==> src/rtl/run_launcher.sv <==
// Launch sequencer for the X9 core: loads a byte image, releases the core, times the run.
// Optional LAUNCH_CHKSUM_EN adds chk_sum, a modulo-2^DW sum of all accepted load bytes.
module run_launcher #(
   parameter int AW         = 8,
   parameter int DW         = 8,
   parameter int CW         = 16,
   parameter int MAX_CYCLES = 4000
) (
   input  logic          clk,
   input  logic          reset,
   input  logic          req,
   input  logic          ld_valid,
   output logic          ld_ready,
   input  logic [AW-1:0] ld_addr,
   input  logic [DW-1:0] ld_data,
   input  logic          ld_last,
   input  logic          core_halt,
   output logic          core_reset,
   output logic          mem_wr_en,
   output logic [AW-1:0] mem_addr,
   output logic [DW-1:0] mem_dat,
   output logic [CW-1:0] cycle_cnt,
   output logic          timeout,
`ifdef LAUNCH_CHKSUM_EN
   output logic [DW-1:0] chk_sum,
`endif
   output logic          done
);

   typedef enum logic [2:0] {
      S_IDLE  = 3'd0,
      S_LOAD  = 3'd1,
      S_DRAIN = 3'd2,
      S_RUN   = 3'd3,
      S_DONE  = 3'd4
   } state_t;

   localparam logic [CW-1:0] LAST_CNT = CW'(MAX_CYCLES - 1);

   state_t state_q, state_d;
   logic   hs;

   always_ff @(posedge clk) begin
      if (reset) state_q <= S_IDLE;
      else       state_q <= state_d;
   end

   always_comb begin
      // NOTE: every output gets a default first so no path through the case infers a latch.
      state_d    = state_q;
      ld_ready   = 1'b0;
      core_reset = 1'b1;
      done       = 1'b0;
      case (state_q)
         S_IDLE:  if (req) state_d = S_LOAD;
         S_LOAD: begin
            ld_ready = 1'b1;
            if (ld_valid && ld_last) state_d = S_DRAIN;
         end
         S_DRAIN: state_d = S_RUN;
         S_RUN: begin
            core_reset = 1'b0;
            if (core_halt || cycle_cnt == LAST_CNT) state_d = S_DONE;
         end
         S_DONE: begin
            done = 1'b1;
            if (!req) state_d = S_IDLE;
         end
         default: state_d = S_IDLE;
      endcase
   end

   assign hs = ld_valid & ld_ready;

   // NOTE: registers use <= so each one samples pre-edge values regardless of statement order.
   always_ff @(posedge clk) begin
      if (reset) begin
         mem_wr_en <= 1'b0;
         mem_addr  <= '0;
         mem_dat   <= '0;
         cycle_cnt <= '0;
         timeout   <= 1'b0;
      end else begin
         mem_wr_en <= hs;
         if (hs) begin
            mem_addr <= ld_addr;
            mem_dat  <= ld_data;
         end
         case (state_q)
            S_DRAIN: begin
               cycle_cnt <= '0;
               timeout   <= 1'b0;
            end
            // A halt cycle is not counted; the budget cycle is, so a timeout ends at MAX_CYCLES.
            S_RUN: begin
               if (!core_halt) begin
                  cycle_cnt <= cycle_cnt + CW'(1);
                  if (cycle_cnt == LAST_CNT) timeout <= 1'b1;
               end
            end
            default: ;
         endcase
      end
   end

`ifdef LAUNCH_CHKSUM_EN
   always_ff @(posedge clk) begin
      if (reset)                      chk_sum <= '0;
      else if (state_q == S_IDLE && req) chk_sum <= '0;
      else if (hs)                    chk_sum <= chk_sum + ld_data;
   end
`endif

endmodule
==> config.mk <==
export PLATFORM = ihp-sg13g2
export DESIGN_NAME = run_launcher
export DESIGN_NICKNAME = d
export VERILOG_FILES = /design/src/rtl/run_launcher.sv
export SDC_FILE = /design/constraint.sdc
export NUM_CORES = 1
export LEC_CHECK = 0
export BUFFER_PORTS_ARGS = -buffer_cell sg13g2_buf_4
export CAP_MARGIN = 20
export CORE_MARGIN = 35
export CORE_UTILIZATION = 57
export CTS_CLUSTER_DIAMETER = 200
export DETAILED_ROUTE_END_ITERATION = 6
export GPL_TIMING_DRIVEN = 0
export PLACE_DENSITY = 0.92
export SLEW_MARGIN = 20
export SYNTH_ARGS = -nofsm -noshare
export SYNTH_HDL_FRONTEND = slang
export SYNTH_SLANG_ARGS = --single-unit
==> constraint.sdc <==
create_clock -name clk -period 3 [get_ports clk]
set_clock_uncertainty 0.2 [all_clocks]
set_input_delay 0.45 -clock clk [delete_from_list [all_inputs] [get_ports clk]]
set_output_delay 0.45 -clock clk [all_outputs]
set_load 0.02 [all_outputs]
==> impl_metrics.py, run 1 <==
metrics = {
    "timing": {
        "post-route-period-util_pct": 52.54,
        "fmax_mhz": 634.5,
        "fin_crit_ps": 1576,
        "hold_ws_ps": 105.9,
        "worst_pin_slew_ps": 193.5,
        "drv_fanout": 0,
        "setup_viol": 0,
        "slew_headroom_pct": 92.28,
        "tns_ps": 0,
        "grt_setup_unrepaired": "false",
        "drv_slew": 0,
        "hold_viol": 0,
    },
    "final_layout": {
        "fillers": 209,
        "antenna_cells": 0,
        "finalInstanceArea_um2": 4746,
        "layout_commonest_cell": "buf_4",
        "drive_gt1_share_pct": 22.81,
        "areaGrowthSynthToFinish_pct": 38.34,
        "multiInputGateArea_um2": 1466,
        "finalNetCount": 341,
        "finalNonFillerCells": 320,
        "mostFrequentLayoutCells": "buf_4, dfrbpq_1, tiehi",
        "ff_latch_area_um2": 1813,
    },
    "worst_setup_path": {
        "cp_num_buf_inv": 2,
        "r2r_slack_ps": 1430,
        "cp_cell_sequence": "nand3b_1 -> buf_1 -> buf_4",
        "worstSetupEndpointType": "output pin",
        "slowest_stage": "dfrbpq_1",
        "arrival_ps": 930,
        "crit_fanout": 7,
        "start_kind": "register",
        "crit_required_ps": 2350,
        "crit_type": "reg2out",
        "crit_path_max_incr_delay_ps": 280,
        "path_delay_family": "buffers and inverters",
    },
    "cts": {
        "insertion_delay_ps": 220,
        "cts_max_path_buffers": 2,
        "clk_pin_slew_ps": 40,
        "cts_made_buffers": 9,
        "cts-resized-gates": 0,
        "cts-root-buf": "buf_4",
        "htreeDepth": 3,
        "cts_sinks": 37,
        "cts_setup_buffers": 0,
        "ctsHoldBuffers": 0,
        "cts_tree": "built",
    },
    "synth": {
        "synth_seq_cells": 37,
        "synth_comb_area_leader": "simple AND/OR/NAND/NOR gates",
        "synthXorXnorAreaFrac_pct": 2.115,
        "synth-seq-area-share_pct": 52.83,
        "ys.flop_type": "dfrbpq_1",
        "synth.top_cell.area_share_pct": 52.83,
        "yosys_warnings": 1,
        "yosys.area.top_type": "dfrbpq_1",
        "synthTopCellsByArea": "dfrbpq_1, a21oi_1, nand2b_1",
        "syn_inst": 204,
        "avgSynthCellArea_um2": 16.82,
        "muxShareOfSynthArea_pct": 1.586,
        "synth.cell_area_um2": 3431,
        "synth_compound_area_share_pct": 10.26,
        "synthSimpleGateAreaFrac_pct": 28.77,
        "synthDistinctLibCells": 30,
    },
    "grt": {
        "grt-ovfl-total": 0,
        "track_usage_pct": 5.260,
        "antenna_found_initial": 0,
        "grt_max_degree": 9,
        "grt_pass1_wl_um": 12630,
        "grt_pass1_vias": 1812,
    },
    "route": {
        "vias_per_cell": 5.463,
        "vias": 1748,
        "wl_per_cell_um": 26.43,
        "ant_nets": 0,
        "route.detailed.drc": 0,
        "drt_iter0_drc": 100,
        "drt_pre_antenna_iters": 4,
        "drt-total-wl_um": 8459,
    },
    "floorplan": {
        "die_w_um": 147.6,
        "dieHeight_um": 147.6,
        "rows": 19,
        "tap_cells": 0,
        "ios": 59,
        "coreArea_um2": 5550,
        "dieArea_um2": 21780,
        "start_util_pct": 61.82,
    },
    "placement": {
        "dp.cells": 308,
        "io_buffers": 57,
        "dp_hpwl_um": 6936,
        "placed_cell_area_um2": 4600,
        "gp_congestion": 0.5007,
    },
    "run": {
        "cap_violations": 0,
    },
    "hold_path": {
        "min_path_type": "reg2reg",
    },
    "power_and_ir_drop": {
        "ir_drop_mv": 3.512,
        "powerDensity_nw_per_um2": 211.0,
        "p_leak_nw": 85.70,
    },
    "outcome": {
        "status": "finished, final reports clean",
    },
}
-- sequential cells by signal, summed over array words and instances (netlist names) --
name	count
mem_wr_en	1
timeout	1
cycle_cnt	16
mem_addr	8
state_q	3
mem_dat	8
-- worst min-delay path, stage by stage, from the launching register on --
cell and delay [ps]:
dfrbpq_1 190, a21oi_1 50, nor2_1 40
-- layer usage --
layer | share of wire (%) | wire [um] | global-route usage [%] | vias to the layer above
Metal1 | - | - | - | 925
Metal2 | 59 | 4954 | 14.29 | 795
Metal3 | 40 | 3366 | 7.472 | 28
Metal4 | 1.6 | 139 | 0 | 0
Metal5 | 0 | 0 | 0 | -
-- final timing paths --
path,end,from,cells after the start
worst max-delay path,core_reset,state_q[2],3
worst min-delay path,timeout,timeout,2
worst max register to register,cycle_cnt[8],state_q[1],6
worst min register to register,timeout,timeout,2
-- final cells by class --
class / count / area share [%]
tie cells: 37 / 5.657
repair buffers: 68 / 19.11
plain buffers: 11 / 2.370
multi-input cells: 149 / 30.89
clock inverters: 3 / 0.3440
inverters: 6 / 0.6881
clock buffers: 9 / 2.752
flip-flops and latches: 37 / 38.19
-- synth_stat cells, drive strengths merged, types with 2 or more instances --
master / n
nand4: 8
and2: 9
nand2b: 20
inv: 6
nor2b: 4
nor3: 3
or3: 4
mux2: 3
xor2: 4
a21o: 4
nor2: 14
nor4: 4
dfrbpq: 37
nand2: 21
nand3b: 2
buf: 11
nand3: 9
a21oi: 25
and4: 5
o21ai: 5
a221oi: 2
-- stage by stage --
step	setup slack [ps]	util (%)	power (W)
floorplan	1663	-	0.0007392
global placement	1518	81.43	0.0007780
detailed placement	1307	82.87	0.0007845
CTS	1419	85.52	0.001009
global route	1360	85.52	0.001034
finish	1424	85.52	0.001001
-- kinds of logic (layout without fill, tap and decap cells) --
group / count (synthesis) / after routing
and+or+nand+nor: 105 / 105
DFF: 37 / 37
AOI/OAI and AO/OA: 36 / 36
buffers and inverters: 17 / 97
xor gates and xnor gates: 5 / 5
muxes: 3 / 3
other: 1 / 37
-- report_power, final --
group / total (W) / internal, W / switching (W)
clock: 0.000224 / 0.000113 / 0.000111
sequential: 0.000689 / 0.000682 / 0.00000640
combinational: 0.0000891 / 0.0000433 / 0.0000457
total: 0.00100 / 0.000838 / 0.000163
Power figures use the tool's default switching activity.
==> inputs of run 2 (changes only) <==
Settings changed: CORE_UTILIZATION 57 to 52, PLACE_DENSITY 0.92 to 0.86.
Clock period 3 ns to 1.6 ns, I/O delays scaled along.
==> impl_metrics.py, run 2 (same netlist as run 1, synthesis figures left out) <==
metrics = {
    "power_and_ir_drop": {
        "ir_drop_mv": 3.279,
        "powerDensity_nw_per_um2": 380.0,
        "p_int_w": 0.001593,
        "switching_share_pct": 16.36,
        "p_leak_nw": 106.1,
        "clkPwrFrac_pct": 22.2,
        "seq_power_share_pct": 67.8,
        "p_comb_share_pct": 10.0,
        "netSwitchingPower_w": 0.0003115,
    },
    "grt": {
        "grt_max_degree": 9,
        "grt_pass1_wl_um": 12860,
        "grt-ovfl-total": 0,
        "track_usage_pct": 5.018,
        "grt_pass1_vias": 1836,
        "antenna_found_initial": 0,
    },
    "floorplan": {
        "die_w_um": 151.2,
        "dieHeight_um": 151.2,
        "rows": 20,
        "dieArea_um2": 22870,
        "start_util_pct": 55.95,
        "coreArea_um2": 6133,
        "ios": 59,
        "tap_cells": 0,
    },
    "final_layout": {
        "antenna_cells": 0,
        "mostFrequentLayoutCells": "buf_4, dfrbpq_1, tiehi",
        "areaGrowthSynthToFinish_pct": 46.06,
        "largest_reg_flops": 16,
        "finalNetCount": 357,
        "drive_gt1_share_pct": 22.32,
        "largest-register": "cycle_cnt",
        "reg.largest.list": "cycle_cnt: 16 flops, mem_addr: 8 flops, mem_dat: 8 flops",
        "layout_commonest_cell": "buf_4",
    },
    "route": {
        "drt_pre_antenna_iters": 4,
        "drt-total-wl_um": 8486,
        "wl_per_cell_um": 25.26,
        "route.detailed.drc": 0,
        "vias_per_cell": 5.283,
        "ant_nets": 0,
        "vias": 1775,
        "drt_iter0_drc": 129,
    },
    "placement": {
        "gp_congestion": 0.5027,
        "io_buffers": 57,
        "dp_hpwl_um": 6642,
    },
    "timing": {
        "setup_viol": 0,
        "slew_headroom_pct": 92.33,
        "drv_fanout": 0,
        "worst_pin_slew_ps": 192.3,
        "tns_ps": 0,
        "drv_slew": 0,
        "post-route-period-util_pct": 93.14,
        "grt_setup_unrepaired": "false",
        "hold_viol": 0,
        "fin_crit_ps": 1490,
        "hold_ws_ps": 41.39,
        "fmax_mhz": 671.0,
    },
    "worst_setup_path": {
        "crit_fanout": 8,
        "path_delay_family": "simple AND/OR/NAND/NOR gates",
        "crit_path_max_incr_delay_ps": 240,
        "crit_type": "reg2reg",
        "worstSetupEndpointType": "register",
        "slowest_stage": "and4_2",
        "arrival_ps": 1400,
        "start_kind": "register",
        "cp_cell_sequence": "and4_1 -> buf_8 -> buf_2 -> and4_2 -> nand4_1 -> mux2_1",
        "crit_required_ps": 1510,
        "cp_num_buf_inv": 2,
    },
    "cts": {
        "cts-root-buf": "buf_4",
        "cts_made_buffers": 9,
        "insertion_delay_ps": 230,
        "cts_tree": "built",
        "cts_max_path_buffers": 2,
        "htreeDepth": 3,
        "clk_pin_slew_ps": 40,
        "cts_setup_buffers": 0,
        "cts_sinks": 37,
    },
    "run": {
        "cap_violations": 0,
    },
    "hold_path": {
        "min_path_type": "in2reg",
    },
    "outcome": {
        "status": "finished, final reports clean",
    },
}
## run 2: changes by cell type in the layout (fill, tap and decap cells not counted)
cell / delta
dlygate4sd3_1: +16
buf_1: -2
buf_2: +2
## run 2: power by group through the flow
stage / logic, W / clock network (W) / registers, W
after detailed placement: 0.000164 / 0 / 0.00130
after global routing: 0.000208 / 0.000470 / 0.00129
after CTS: 0.000190 / 0.000435 / 0.00129
after floorplan: 0.0000729 / 0 / 0.00131
final: 0.000191 / 0.000423 / 0.00129
after global placement: 0.000156 / 0 / 0.00130
## run 2: per-stage QoR
stage | instance area, um^2 | utilization (%) | setup slack [ps] | instances | power (W)
finish | 5011 | 81.72 | 109.7 | 336 | 0.001904
global route | 5011 | 81.72 | 53.13 | 336 | 0.001969
CTS | 5008 | 81.66 | 42.10 | 336 | 0.001914
detailed placement | 4600 | 75.00 | 57.68 | 308 | 0.001469
global placement | 4520 | 73.70 | 281.0 | 297 | 0.001460
floorplan | 3692 | - | 262.8 | 240 | 0.001386
## run 2: routing by layer
layer	up-vias	wire length, um	GRT usage [%]
Metal5	-	23	0
Metal1	960	-	-
Metal2	773	5036	14.15
Metal3	39	3150	6.719
Metal4	3	276	0
## run 2: final cells by class
class | count | area (um^2)
buffer | 11 | 112.5
clock buffer | 9 | 130.6
clock inverter | 3 | 16.33
fill | 255 | 1121
inverter | 6 | 32.66
multi-input combinational | 149 | 1466
sequential | 37 | 1813
tie | 37 | 268.5
timing repair buffer | 84 | 1172
## run 2: tightest hold or removal path: stages
cell	delay (ps)
buf_4	60
nand3_1	60
a221oi_1	80
## run 2: what timing repair did
action                                  4_1_cts  5_1_grt
endpoints found under the setup margin        0        1
hold endpoints to repair                     16        0
resized for setup                             0        2
hold buffers                                 16        0
## run 2: path summary, 6_finish.rpt
path	from	to	slack [ps]	cells after the start
min	req	state_q[2]	40	3
max	cycle_cnt[2]	cycle_cnt[8]	110	6
min reg2reg	timeout	timeout	90	2
max reg2reg	cycle_cnt[2]	cycle_cnt[8]	110	6
==> inputs of run 3 (changes only) <==
Settings changed: BUFFER_PORTS_ARGS -buffer_cell sg13g2_buf_4 to not set, CORE_UTILIZATION 52 to 61, DONT_BUFFER_PORTS set to 1, PLACE_DENSITY 0.86 to 0.85.
==> impl_metrics.py, run 3 (same netlist as run 1, synthesis figures left out) <==
metrics = {
    "outcome": {
        "status": "finished, final reports clean",
    },
    "floorplan": {
        "ios": 59,
        "start_util_pct": 63.80,
        "rows": 19,
        "dieArea_um2": 21020,
        "coreArea_um2": 5378,
        "dieHeight_um": 145.0,
        "die_w_um": 145.0,
        "tap_cells": 0,
    },
    "power_and_ir_drop": {
        "power_w": 0.001847,
        "netSwitchingPower_w": 0.0002937,
        "p_int_w": 0.001553,
        "seq_power_share_pct": 70.7,
        "switching_share_pct": 15.91,
        "p_leak_nw": 98.30,
        "ir_drop_mv": 3.071,
        "powerDensity_nw_per_um2": 437.4,
        "clkPwrFrac_pct": 22.4,
        "p_comb_share_pct": 6.9,
    },
    "grt": {
        "global_route.usage.metal2_pct": 13.61,
        "busiest_layer": "Metal2",
        "grt_pass1_wl_um": 11640,
        "grt-ovfl-total": 0,
        "groute.layer.metal4.usage_pct": 0,
        "track_usage_pct": 5.003,
        "grt_max_degree": 9,
        "grt_pass1_vias": 1569,
        "antenna_found_initial": 0,
        "grt.metal3_usage_pct": 7.103,
    },
    "cts": {
        "htreeDepth": 3,
        "cts_setup_buffers": 0,
        "cts-root-buf": "buf_4",
        "insertion_delay_ps": 210,
        "cts_tree": "built",
        "cts_made_buffers": 9,
        "cts_max_path_buffers": 2,
        "cts_sinks": 37,
        "clk_pin_slew_ps": 40,
    },
    "route": {
        "drt-metal2-wl_um": 4663,
        "route.detailed.drc": 0,
        "drt_iter0_drc": 115,
        "ant_nets": 0,
        "dr_wl_metal3_um": 3076,
        "drt_pre_antenna_iters": 4,
        "vias_per_cell": 5.591,
        "route.metal4.wl_um": 112,
        "wl_per_cell_um": 27.94,
        "vias": 1571,
        "drt-total-wl_um": 7852,
    },
    "placement": {
        "gp_congestion": 0.5300,
        "dp_hpwl_um": 6249,
        "io_buffers": 0,
        "placed_cell_area_um2": 3772,
    },
    "run": {
        "cap_violations": 0,
    },
    "timing": {
        "grt_setup_unrepaired": "false",
        "post-route-period-util_pct": 95.44,
        "hold_viol": 0,
        "drv_slew": 0,
        "setup_viol": 0,
        "drv_fanout": 0,
        "worst_pin_slew_ps": 238.4,
        "slew_headroom_pct": 90.49,
        "fmax_mhz": 654.8,
        "fin_crit_ps": 1527,
    },
    "final_layout": {
        "fillers": 214,
        "largest_reg_flops": 16,
        "antenna_cells": 0,
        "mostFrequentLayoutCells": "tiehi, dfrbpq_1, a21oi_1",
        "finalInstanceArea_um2": 4222,
        "reg.largest.list": "cycle_cnt: 16 flops, mem_addr: 8 flops, mem_dat: 8 flops",
        "layout_commonest_cell": "tiehi",
        "areaGrowthSynthToFinish_pct": 23.06,
        "largest-register": "cycle_cnt",
        "finalNetCount": 302,
        "drive_gt1_share_pct": 7.473,
    },
    "worst_setup_path": {
        "reg2reg_depth": 6,
        "arrival_ps": 1430,
        "start_kind": "register",
        "crit_required_ps": 1500,
        "crit_type": "reg2reg",
        "worstSetupEndpointType": "register",
        "crit_fanout": 8,
    },
    "hold_path": {
        "hold_depth": 3,
        "min_path_type": "in2reg",
    },
}
run 3: critical path: stages, from the launching register on:
cell      delay [ps]
dfrbpq_1         240
nor2b_2          170
buf_8            100
buf_1            150
and4_2           250
nand4_1          150
mux2_1           160
run 3: layer usage:
metal	part of all wire, %	vias up
Metal5	0	-
Metal4	1.4	0
Metal3	39	21
Metal2	59	702
Metal1	-	848
run 3: worst paths after layout:
path	start	end	slack [ps]
worst max-delay path	state_q[1]	cycle_cnt[8]	70
worst min register to register	timeout	timeout	160
worst max register to register	state_q[1]	cycle_cnt[8]	70
worst min-delay path	req	state_q[0]	30
run 3: cell type report:
cell class                      instances  area (um^2)  area share (%)
Multi-Input combinational cell        149         1466           34.72
Clock inverter                          3        16.33          0.3868
Buffer                                 11        112.5           2.664
Inverter                                6        32.66          0.7735
Clock buffer                            9        130.6           3.094
Sequential cell                        37         1820           43.10
Tie cell                               37        268.5           6.360
Timing Repair Buffer                   29        375.6           8.896
run 3: through the flow:
step,util [%],worst slack [ps],TNS [ps],cells,hold slack (ps)
2_1_floorplan,-,262.8,0,240,122.2
3_3_place_gp,68.66,168.6,0,240,147.1
3_5_place_dp,70.14,-3.694,-3.694,251,149.5
4_1_cts,78.44,2.398,0,281,7.134
5_1_grt,78.51,18.70,0,281,16.90
6_report,78.51,72.92,0,281,27.06
run 3: repair_timing:
action	in CTS	in global routing
endpoints found under the hold margin	19	0
hold buffers	18	0
gates cloned	0	0
gates resized for setup	3	2
endpoints found under the setup margin	1	2
run 3: power by group through the flow:
| stage | registers [W] | logic (W) | clock network (W) |
|---|---|---|---|
| floorplan | 0.00131 | 0.0000729 | 0 |
| global placement | 0.00132 | 0.0000865 | 0 |
| detailed placement | 0.00132 | 0.0000949 | 0 |
| CTS | 0.00131 | 0.000123 | 0.000424 |
| global route | 0.00131 | 0.000141 | 0.000455 |
| finish | 0.00131 | 0.000127 | 0.000413 |
